[src/rtl/scs8hd_o21bai_evtmon_if.sv]
// Report channel of the o21bai event monitor: snapshot payload plus valid/ready
// handshake and the sticky drop flag.
interface scs8hd_o21bai_evtmon_if #(
  parameter int unsigned CNT_W = 8
);
  logic             RPT_VALID;
  logic             RPT_READY;
  logic [CNT_W-1:0] RPT_DATA;
  logic             RPT_SAT;
  logic             RPT_DROP;

  modport master (
    output RPT_VALID,
    output RPT_DATA,
    output RPT_SAT,
    output RPT_DROP,
    input  RPT_READY
  );

  modport slave (
    input  RPT_VALID,
    input  RPT_DATA,
    input  RPT_SAT,
    input  RPT_DROP,
    output RPT_READY
  );
endinterface

[src/rtl/scs8hd_o21bai_evtmon.sv]
// Synchronizes and deglitches the o21bai Y output, counts its qualified falling
// edges and hands snapshot counts out over a valid/ready report channel.
module scs8hd_o21bai_evtmon #(
  parameter int unsigned FILT_LEN = 3,
  parameter int unsigned CNT_W    = 8
) (
  input  logic                           CLK,
  input  logic                           RESET,
  input  logic                           Y,
  input  logic                           RD_REQ,
  output logic                           YF,
  output logic                           EVT,
  scs8hd_o21bai_evtmon_if.master         rpt
);

  localparam int unsigned RC_W = 4;
  localparam logic [RC_W-1:0]  FILT_LEN_RC = RC_W'(FILT_LEN);
  localparam logic [CNT_W-1:0] CNT_MAX     = '1;

  typedef enum logic [1:0] {
    STABLE_HI = 2'd0,
    CHK_LO    = 2'd1,
    STABLE_LO = 2'd2,
    CHK_HI    = 2'd3
  } filt_state_e;

  logic             s1, s2;
  filt_state_e      state_q, state_d;
  logic [RC_W-1:0]  rc_q, rc_d;
  logic             yf_q, yf_d;
  logic             evt_q, evt_d;

  logic [CNT_W-1:0] cnt, cnt_d, cnt_inc;
  logic             sat, sat_d;
  logic             accept, reject;

  logic             rpt_valid_q;
  logic [CNT_W-1:0] rpt_data_q;
  logic             rpt_sat_q;
  logic             rpt_drop_q;

  // Two-flop synchronizer; only s2 is used downstream
  always_ff @(posedge CLK) begin
    if (RESET) begin
      s1 <= 1'b1;
      s2 <= 1'b1;
    end else begin
      s1 <= Y;
      s2 <= s1;
    end
  end

  always_ff @(posedge CLK) begin
    if (RESET) begin
      state_q <= STABLE_HI;
      rc_q    <= '0;
      yf_q    <= 1'b1;
      evt_q   <= 1'b0;
    end else begin
      state_q <= state_d;
      rc_q    <= rc_d;
      yf_q    <= yf_d;
      evt_q   <= evt_d;
    end
  end

  // Deglitch filter: FILT_LEN consecutive mismatching samples flip YF
  always_comb begin
    state_d = state_q;
    rc_d    = rc_q;
    yf_d    = yf_q;
    evt_d   = 1'b0;
    unique case (state_q)
      STABLE_HI: begin
        if (!s2) begin
          if (FILT_LEN_RC == RC_W'(1)) begin
            state_d = STABLE_LO;
            rc_d    = '0;
            yf_d    = 1'b0;
            evt_d   = 1'b1;
          end else begin
            state_d = CHK_LO;
            rc_d    = RC_W'(1);
          end
        end
      end
      CHK_LO: begin
        if (s2) begin
          state_d = STABLE_HI;
          rc_d    = '0;
        end else if (rc_q + RC_W'(1) == FILT_LEN_RC) begin
          state_d = STABLE_LO;
          rc_d    = '0;
          yf_d    = 1'b0;
          evt_d   = 1'b1;
        end else begin
          rc_d = rc_q + RC_W'(1);
        end
      end
      STABLE_LO: begin
        if (s2) begin
          if (FILT_LEN_RC == RC_W'(1)) begin
            state_d = STABLE_HI;
            rc_d    = '0;
            yf_d    = 1'b1;
          end else begin
            state_d = CHK_HI;
            rc_d    = RC_W'(1);
          end
        end
      end
      CHK_HI: begin
        if (!s2) begin
          state_d = STABLE_LO;
          rc_d    = '0;
        end else if (rc_q + RC_W'(1) == FILT_LEN_RC) begin
          state_d = STABLE_HI;
          rc_d    = '0;
          yf_d    = 1'b1;
        end else begin
          rc_d = rc_q + RC_W'(1);
        end
      end
      default: begin
        state_d = STABLE_HI;
        rc_d    = '0;
        yf_d    = 1'b1;
      end
    endcase
  end

  // An event coinciding with a snapshot is carried into the fresh count
  always_comb begin
    accept  = RD_REQ & ~rpt_valid_q;
    reject  = RD_REQ & rpt_valid_q;
    cnt_inc = (cnt == CNT_MAX) ? cnt : cnt + CNT_W'(1);
    cnt_d   = cnt;
    if (accept) begin
      cnt_d = evt_q ? CNT_W'(1) : '0;
    end else if (evt_q) begin
      cnt_d = cnt_inc;
    end
    sat_d = (cnt_d == CNT_MAX);
  end

  always_ff @(posedge CLK) begin
    if (RESET) begin
      cnt         <= '0;
      sat         <= 1'b0;
      rpt_valid_q <= 1'b0;
      rpt_data_q  <= '0;
      rpt_sat_q   <= 1'b0;
      rpt_drop_q  <= 1'b0;
    end else begin
      cnt <= cnt_d;
      sat <= sat_d;
      if (accept) begin
        rpt_valid_q <= 1'b1;
        rpt_data_q  <= cnt;
        rpt_sat_q   <= sat;
      end else if (rpt_valid_q && rpt.RPT_READY) begin
        rpt_valid_q <= 1'b0;
      end
      if (reject) begin
        rpt_drop_q <= 1'b1;
      end
    end
  end

  assign YF            = yf_q;
  assign EVT           = evt_q;
  assign rpt.RPT_VALID = rpt_valid_q;
  assign rpt.RPT_DATA  = rpt_data_q;
  assign rpt.RPT_SAT   = rpt_sat_q;
  assign rpt.RPT_DROP  = rpt_drop_q;

endmodule
[src/flat_wrapper.sv]
// flat-port wrapper written by rule: the top's interface ports become plain ports
module scs8hd_o21bai_evtmon_flat 
#(
  parameter int unsigned FILT_LEN = 3,
  parameter int unsigned CNT_W    = 8
)
  (CLK, RESET, Y, RD_REQ, YF, EVT, rpt_RPT_VALID, rpt_RPT_DATA, rpt_RPT_SAT, rpt_RPT_DROP, rpt_RPT_READY);
  scs8hd_o21bai_evtmon_if #(.CNT_W(CNT_W)) rpt_i ();
  input  logic CLK;
  input  logic RESET;
  input  logic Y;
  input  logic RD_REQ;
  output logic YF;
  output logic EVT;
  output wire logic [$bits(rpt_i.RPT_VALID)-1:0] rpt_RPT_VALID;
  output wire logic [$bits(rpt_i.RPT_DATA)-1:0] rpt_RPT_DATA;
  output wire logic [$bits(rpt_i.RPT_SAT)-1:0] rpt_RPT_SAT;
  output wire logic [$bits(rpt_i.RPT_DROP)-1:0] rpt_RPT_DROP;
  input wire logic [$bits(rpt_i.RPT_READY)-1:0] rpt_RPT_READY;
  assign rpt_RPT_VALID = rpt_i.RPT_VALID;
  assign rpt_RPT_DATA = rpt_i.RPT_DATA;
  assign rpt_RPT_SAT = rpt_i.RPT_SAT;
  assign rpt_RPT_DROP = rpt_i.RPT_DROP;
  assign rpt_i.RPT_READY = rpt_RPT_READY;
  scs8hd_o21bai_evtmon #(.FILT_LEN(FILT_LEN), .CNT_W(CNT_W)) u_core (.CLK(CLK), .RESET(RESET), .Y(Y), .RD_REQ(RD_REQ), .YF(YF), .EVT(EVT), .rpt(rpt_i));
endmodule
[config.mk]
export PLATFORM = ihp-sg13g2
export DESIGN_NAME = scs8hd_o21bai_evtmon_flat
export DESIGN_NICKNAME = d
export VERILOG_FILES = /design/src/rtl/scs8hd_o21bai_evtmon_if.sv /design/src/rtl/scs8hd_o21bai_evtmon.sv /design/src/flat_wrapper.sv
export SDC_FILE = /design/constraint.sdc
export NUM_CORES = 1
export LEC_CHECK = 0
export BUFFER_PORTS_ARGS = -buffer_cell sg13g2_buf_1
export CORE_MARGIN = 22
export CORE_UTILIZATION = 30
export CTS_BUF_LIST = sg13g2_buf_16
export DETAILED_ROUTE_END_ITERATION = 12
export GPL_TIMING_DRIVEN = 0
export SLEW_MARGIN = 20
export SYNTH_ARGS = -nofsm -noshare
export SYNTH_HDL_FRONTEND = slang
export SYNTH_SLANG_ARGS = --single-unit
[constraint.sdc]
create_clock -name CLK -period 1.8 [get_ports CLK]
set_clock_uncertainty 0.15 [all_clocks]
set_input_delay 0.09 -clock CLK [delete_from_list [all_inputs] [get_ports CLK]]
set_output_delay 0.09 -clock CLK [all_outputs]
set_load 0.005 [all_outputs]
==> results of run 1 <==
-- where the power goes --
group	internal, mW	switching [mW]
registers	0.905	0.00341
clock network	0.727	0.245
logic	0.0142	0.0297
total	1.65	0.278
-- synthesized netlist by cell type (3+ instances only) --
cell and number:
and3_1 3, nor2_1 13, nand2_1 28, xnor2_1 3
nor3_2 3, nand4_1 6, dfrbpq_1 30, o21ai_1 7
a221oi_1 3, and2_1 5, buf_1 4, inv_1 8
nand3_1 4, nand2b_1 3, a21oi_1 18
-- area by class of cell --
| type | instances | area share |
|---|---|---|
| Buffer | 5 | 0.0152 |
| Clock buffer | 9 | 0.118 |
| Clock inverter | 2 | 0.00314 |
| Inverter | 8 | 0.0126 |
| Multi-Input combinational cell | 112 | 0.305 |
| Sequential cell | 30 | 0.424 |
| Tie cell | 30 | 0.0628 |
| Timing Repair Buffer | 25 | 0.0602 |
-- metal layers --
metal	GRT usage	up-vias	wire length (um)	part of all wire
Metal5	0	-	0	0
Metal3	0.0557	16	1980	0.46
Metal2	0.0931	509	2290	0.53
Metal1	-	665	-	-
Metal4	0	0	57	0.013
-- flip-flops by register name, summed over array words and instances, names as in the netlist --
signal,count
u_core.cnt,8
u_core.rpt.RPT_DATA,8
u_core.rc_q,4
u_core.state_q,2
u_core.EVT,1
u_core.YF,1
u_core.rpt.RPT_DROP,1
u_core.rpt.RPT_SAT,1
u_core.rpt.RPT_VALID,1
u_core.s1,1
u_core.s2,1
u_core.sat,1
-- final timing paths --
| kind | slack [ps] | start | to |
|---|---|---|---|
| setup / recovery | 470 | u_core.cnt[5]$_SDFF_PP0_ | u_core.cnt[0]$_SDFF_PP0_ |
| hold / removal | 40 | RESET | u_core.rc_q[2]$_SDFFE_PP0P_ |
| setup reg to reg | 470 | u_core.cnt[5]$_SDFF_PP0_ | u_core.cnt[0]$_SDFF_PP0_ |
| hold reg to reg | 130 | u_core.rpt.RPT_DROP$_SDFFE_PP0P_ | u_core.rpt.RPT_DROP$_SDFFE_PP0P_ |
-- tightest hold or removal path, delay by kind of cell --
| family | cells | cell delay [ps] |
|---|---|---|
| compound gates | 1 | 40 |
| buf+inv | 1 | 90 |
| simple gates | 2 | 90 |
-- metrics by stage --
stage                     utilization  worst slack (ps)  instances
final                           0.410               470        221
after floorplan                     -               739        185
after detailed placement        0.355               472        207
after CTS                       0.410               473        221
after global placement          0.351               647        202
after global routing            0.410               358        221
-- cells by family (layout without fill, tap and decap cells) --
group                     Yosys count  count (layout)  synth area share
DFF                                30              30             0.559
AOI/OAI and AO/OA                  30              30             0.111
other                               1              30           0.00276
and+or+nand+nor                    78              78             0.268
buffers and inverters              13              49            0.0366
xor gates and xnor gates            4               4            0.0221
==> flow_summary.toml, run 1 <==
[run_status]
status = "completed"

[clocking]
cts_hold_buf = 3
cts.path.max_buffers = 2
clock_sinks = 30
cts_setup_buffers = 0
clock_latency_ps = 160
cts-root-buf = "buf_16"
htree_levels = 3
cts_tree = "done"
clkTransAtPathRegs_ps = 20
post_cts_resized = 0
cts_buffers = 9

[critical_path]
crit_path_frequent_cell = "nor3_2"
ff2ff_path_depth = 6
cpLargestDelayFamily = "simple AND/OR/NAND/NOR gates"
cp.required_ps = 1680
worst_setup_path_end_kind = "flip-flop"
cp.arrival_ps = 1210
cpPeakStageDelay_ps = 320
slowest_stage = "nand4_1"
crit_chain = "buf_8 -> buf_1 -> nand4_1 -> nor3_2 -> nor2_1 -> nor3_2"
start_kind = "flip-flop"
worstPathBufferInverterCount = 2
worst-path-stages = 6
worstSetupPathType = "reg2reg"
cp_max_fo = 8

[timing]
fin_crit_ps = 1330
fmax_ghz = 0.752
fin_hold_ws_ps = 35.3
maxSlewHeadroom = 0.878
worst_pin_slew_ps = 305
fanout_violations = 0
period_share = 0.739
rsz0062_at_grt = "no"
slew_violations = 0
final.setup.tns_ps = 0
finalSetupViolations = 0
final-hold-violation-count = 0

[die]
die_width_um = 138
core_area_um2 = 8450
dieHeight_um = 138
tapcell.inserted = 0
ioPinCount = 18
initial_utilization = 0.311
dieArea_um2 = 18900
rows = 24

[synth]
synth_flop_cell = "dfrbpq_1"
syn_inst = 156
synth_area_leaders = "dfrbpq_1 (56%), nand2_1 (7.7%), a21oi_1 (6.2%), nor2_1 (3.6%), nand4_1 (2.5%)"
synth.distinct_cells = 26
yosys.area.top_type = "dfrbpq_1"
synth_area_um2 = 2630
postSynthAreaPerCell_um2 = 16.9
synth_seq_area_share = 0.559
ys_ff_latch = 30
synth_warnings = 1
synth.top_cell.area_share = 0.559

[placed_design]
postPlaceCellArea_um2 = 3000
place.gp.congestion = 0.495
dpl.hpwl_um = 3260
port_buffers = 17

[routing]
drt-total-wl_um = 4320
ant_nets = 0
via_count = 1190
viasPerCell = 5.38
dr.pass1.iters = 4
wire_per_inst_um = 19.6
first_iter_violations = 28
remaining_drc_errors = 0

[global_route]
overflow = 0
grt_max_degree = 9
grt.total_usage = 0.0360
grt_first_pass_wirelength_um = 7350
grt_pass1_vias = 1254
antenna_found_initial = 0

[pwr]
p_leak_nw = 329
power_density_nw_per_um2 = 555
p_total_mw = 1.92
ir_worst_vdd_v = 0.00397

[finish]
drive_gt1_frac = 0.0588
final_cell_mix = "dfrbpq_1 (30), tiehi (30), nand2_1 (28), buf_1 (26), a21oi_1 (18)"
n_antenna_cell = 0
synthToLayoutAreaGrowth_pct = 31.9
finalNetCount = 226
final_area_um2 = 3470
nFillCells = 531
regArea_um2 = 1470
multiInputGateArea_um2 = 1060

[min_path]
hold_class = "in2reg"
worstHoldPathCells = 4

[flow_run]
cap_violations = 0
Note: power is estimated with default switching activity, not from simulation.
==> run 2: changes to the inputs <==
==> constraint.sdc (replaced) <==
create_clock -name CLK -period 1.1 [get_ports CLK]
set_clock_uncertainty 0.15 [all_clocks]
set_input_delay 0.055 -clock CLK [delete_from_list [all_inputs] [get_ports CLK]]
set_output_delay 0.055 -clock CLK [all_outputs]
set_load 0.005 [all_outputs]
==> flow_summary.toml, run 2 (same netlist as run 1, synthesis figures left out) <==
[run_status]
status = "completed"

[timing]
fanout_violations = 0
finalSetupViolations = 0
fmax_ghz = 0.949
maxSlewHeadroom = 0.927
worst_pin_slew_ps = 183
slew_violations = 0
fin_crit_ps = 1050
period_share = 0.958
final-hold-violation-count = 0
final.setup.tns_ps = 0

[die]
core_area_um2 = 8450
dieHeight_um = 138
ioPinCount = 18
dieArea_um2 = 18900
die_width_um = 138
initial_utilization = 0.311
tapcell.inserted = 0
rows = 24

[clocking]
cts_tree = "done"
clkTransAtPathRegs_ps = 20
clock_latency_ps = 160
htree_levels = 3
clock_sinks = 30
cts_buffers = 9
cts-root-buf = "buf_16"
cts.path.max_buffers = 2

[critical_path]
worst_setup_path_end_kind = "flip-flop"
cp.required_ps = 970
worst-r2r-setup-slack_ps = 50
start_kind = "flip-flop"
r2r-start = "u_core.cnt[2]$_SDFF_PP0_"
ff2ff_path_depth = 4
cp-startpoint = "u_core.cnt[2]$_SDFF_PP0_"
worstSetupPathType = "reg2reg"
cp_max_fo = 6
cp.arrival_ps = 920

[finish]
finalNetCount = 244
nFillCells = 522
final_cell_mix = "buf_1 (38), tiehi (30), nand2_1 (27), dfrbpq_1 (22), a21oi_1 (18)"
synthToLayoutAreaGrowth_pct = 40.0
regArea_um2 = 1480
final_common_cell = "buf_1"
multiInputGateArea_um2 = 1080
n_antenna_cell = 0
final_area_um2 = 3680
drive_gt1_frac = 0.126

[pwr]
ir_worst_vdd_v = 0.00592
power_density_nw_per_um2 = 861
p_leak_nw = 318
p_total_mw = 3.17

[routing]
first_iter_violations = 53
drt-total-wl_um = 4750
viasPerCell = 5.35
wire_per_inst_um = 19.9
via_count = 1278
dr.pass1.iters = 4
remaining_drc_errors = 0
ant_nets = 0

[placed_design]
place.gp.congestion = 0.495
port_buffers = 17
postPlaceCellArea_um2 = 3000
dpl.hpwl_um = 3260

[global_route]
grt_pass1_vias = 1272
overflow = 0
grt_first_pass_wirelength_um = 7490
grt.total_usage = 0.0367
grt_max_degree = 9
antenna_found_initial = 0

[min_path]
worstHoldPathCells = 3
hold_class = "in2reg"
hold_start = "RESET"

[flow_run]
cap_violations = 0
-- run 2: changes by cell type in the layout (fill, tap and decap cells not counted), sizes merged --
cell	before	now
buf	36	52
dlygate4sd3	3	5
-- run 2: per-stage QoR --
step	worst slack (ps)	instances	hold slack [ps]	utilization
5_1_grt	-12.2	239	61.8	0.436
2_1_floorplan	39.0	185	10.2	-
3_5_place_dp	-228	207	70.9	0.355
6_report	46.4	239	33.0	0.436
4_1_cts	11.7	227	41.2	0.422
3_3_place_gp	-53.0	202	68.5	0.351
-- run 2: per-layer routing --
metal,vias to the layer above,wire length [um],GRT usage,part of all wire
Metal1,702,-,-,-
Metal2,530,2480,0.0963,0.52
Metal3,46,2050,0.0557,0.43
Metal4,0,226,0,0.048
Metal5,-,0,0,0
-- run 2: path summary, 6_finish.rpt --
path,to
worst max-delay path,u_core.cnt[6]$_SDFF_PP0_
worst min-delay path,u_core.rpt.RPT_DATA[7]$_SDFFE_PP0P_
worst max register to register,u_core.cnt[6]$_SDFF_PP0_
worst min register to register,u_core.rpt.RPT_DROP$_SDFFE_PP0P_
-- run 2: layout make-up --
cell class / count / share of cell area
buffer: 4 / 0.00789
clock inverter: 2 / 0.00296
tie: 30 / 0.0592
sequential: 30 / 0.403
inverter: 8 / 0.0118
multi-input combinational: 112 / 0.294
clock buffer: 9 / 0.111
timing repair buffer: 44 / 0.110
-- run 2: timing repair --
item / in CTS / in global routing
endpoints found under the setup margin: 16 / 12
cloned: 0 / 0
pin swaps: 4 / 5
setup buffers: 5 / 12
hold endpoints to repair: 4 / 0
hold buffers: 5 / 0
resized for setup: 12 / 9
-- run 2: critical path, cell delays in order (launching register included) --
cell and delay, ps:
dfrbpq_2 210, and4_1 210, and2_1 130, nand3_1 90, a221oi_1 130
-- run 2: power by group --
part	switching (mW)	internal [mW]
sequential	0.00552	1.48
clock	0.401	1.19
combinational	0.0529	0.0367
total	0.459	2.71
==> run 3: changes to the inputs <==
--- a/config.mk
+++ b/config.mk
@@ -5,12 +5,13 @@
 export SDC_FILE = /design/constraint.sdc
 export NUM_CORES = 1
 export LEC_CHECK = 0
-export BUFFER_PORTS_ARGS = -buffer_cell sg13g2_buf_1
+export BUFFER_PORTS_ARGS = -buffer_cell sg13g2_buf_2
 export CORE_MARGIN = 22
 export CORE_UTILIZATION = 30
 export CTS_BUF_LIST = sg13g2_buf_16
 export DETAILED_ROUTE_END_ITERATION = 12
 export GPL_TIMING_DRIVEN = 0
+export PLACE_DENSITY = 0.58
 export SLEW_MARGIN = 20
 export SYNTH_ARGS = -nofsm -noshare
 export SYNTH_HDL_FRONTEND = slang
==> constraint.sdc (replaced) <==
create_clock -name CLK -period 1.3 [get_ports CLK]
set_clock_uncertainty 0.15 [all_clocks]
set_input_delay 0.065 -clock CLK [delete_from_list [all_inputs] [get_ports CLK]]
set_output_delay 0.065 -clock CLK [all_outputs]
set_load 0.005 [all_outputs]
==> flow_summary.toml, run 3 (same netlist as run 1, synthesis figures left out) <==
[placed_design]
port_buffers = 17
place.gp.congestion = 0.495
dpl.hpwl_um = 3450

[critical_path]
worst_setup_path_end_kind = "flip-flop"
start_kind = "input pin"
cp.required_ps = 1180
cp_max_fo = 8
worstSetupPathType = "in2reg"
cp.arrival_ps = 1110

[global_route]
grt.total_usage = 0.0374
grt_max_degree = 9
antenna_found_initial = 0
overflow = 0
grt_first_pass_wirelength_um = 7710
grt_pass1_vias = 1261

[timing]
maxSlewHeadroom = 0.891
fmax_ghz = 0.810
rsz0062_at_grt = "no"
finalSetupViolations = 0
worst_pin_slew_ps = 272
final-hold-violation-count = 0
fanout_violations = 0
slew_violations = 0
period_share = 0.950
fin_crit_ps = 1230

[clocking]
cts.path.max_buffers = 2
cts_buffers = 9
cts_tree = "done"
clock_sinks = 30
cts-root-buf = "buf_16"
clkTransAtPathRegs_ps = 20
htree_levels = 3
clock_latency_ps = 160

[routing]
first_iter_violations = 50
wire_per_inst_um = 21.4
dr.pass1.iters = 4
viasPerCell = 5.44
remaining_drc_errors = 0
drt-total-wl_um = 4790
via_count = 1219
ant_nets = 0

[pwr]
swShare = 0.146
pwr-share-comb = 0.025
ir_worst_vdd_v = 0.00402
p_total_mw = 2.67
p_seq_frac = 0.470
switching_power_mw = 0.391
clock_power_share = 0.505
p_int_mw = 2.28
p_leak_nw = 324
power_density_nw_per_um2 = 755

[die]
rows = 24
ioPinCount = 18
core_area_um2 = 8450
tapcell.inserted = 0
initial_utilization = 0.311
dieArea_um2 = 18900
dieHeight_um = 138
die_width_um = 138

[finish]
drive_gt1_frac = 0.152
finalNetCount = 229
finish.utilization = 0.419
n_antenna_cell = 0
synthToLayoutAreaGrowth_pct = 34.8
final_cell_mix = "dfrbpq_1 (30), tiehi (30), nand2_1 (27), buf_2 (19), a21oi_1 (18)"

[run_status]
status = "completed"

[flow_run]
cap_violations = 0

[min_path]
hold_class = "reg2reg"
run 3: cell types whose count changed in the layout (fill, tap and decap cells not counted), moves of 2 or more:
cell | before | now
nand2b_1 | 1 | 3
dfrbpq_1 | 22 | 30
buf_1 | 38 | 8
buf_4 | 3 | 1
buf_2 | 1 | 19
nand2b_2 | 2 | 0
dfrbpq_2 | 8 | 0
run 3: power groups by stage:
stage	Combinational [mW]	Clock (mW)	Sequential, mW
3_3_place_gp	0.0519	0	1.27
3_5_place_dp	0.0573	0	1.27
6_report	0.0659	1.35	1.26
4_1_cts	0.0647	1.37	1.26
2_1_floorplan	0.0345	0	1.26
5_1_grt	0.0749	1.41	1.26
run 3: layer usage:
| metal | wire length (um) | up-vias | share of wire | track usage |
|---|---|---|---|---|
| Metal3 | 2100 | 24 | 0.44 | 0.0588 |
| Metal4 | 120 | 0 | 0.025 | 0.00171 |
| Metal1 | - | 668 | - | - |
| Metal5 | 0 | - | 0 | 0 |
| Metal2 | 2580 | 527 | 0.54 | 0.0934 |
run 3: final timing paths:
path | from | endpoint | slack, ps | cells after the start
worst max-delay path | RD_REQ | u_core.rpt.RPT_DATA[1]$_SDFFE_PP0P_ | 70 | 7
worst min-delay path | u_core.sat$_SDFF_PP0_ | u_core.rpt.RPT_SAT$_SDFFE_PP0P_ | 130 | 2
worst max register to register | u_core.cnt[5]$_SDFF_PP0_ | u_core.sat$_SDFF_PP0_ | 90 | 6
worst min register to register | u_core.sat$_SDFF_PP0_ | u_core.rpt.RPT_SAT$_SDFFE_PP0P_ | 130 | 2
run 3: worst max-delay path, cell delays in order:
cell	delay (ps)
dlygate4sd3_1	360
buf_2	90
nand2b_1	100
buf_1	140
buf_1	190
nand2_1	90
a21oi_1	70
run 3: stage by stage:
step	hold WS (ps)	instances	area [um2]	worst slack, ps	setup TNS [ps]
2_1_floorplan	20.2	185	2840	239	0
3_3_place_gp	79.3	202	2990	107	0
3_5_place_dp	81.0	207	3030	-26.6	-51.4
4_1_cts	131	224	3530	41.4	0
5_1_grt	143	224	3540	3.94	0
6_report	128	224	3540	65.5	0
run 3: area by class of cell:
type                       count  area (um2)
fill                         530        4900
tie                           30         218
timing repair buffer          28         281
buffer                         5        52.6
clock inverter                 2        10.9
sequential                    30        1470
inverter                       8        43.5
multi-input combinational    112        1060
clock buffer                   9         408
run 3: what timing repair did:
item | 4_1_cts | 5_1_grt
endpoints found under the setup margin | 4 | 1
hold endpoints to repair | 6 | 0
setup buffers | 2 | 0
pin swaps | 1 | 1
gates resized for setup | 1 | 3
hold buffers | 4 | 0
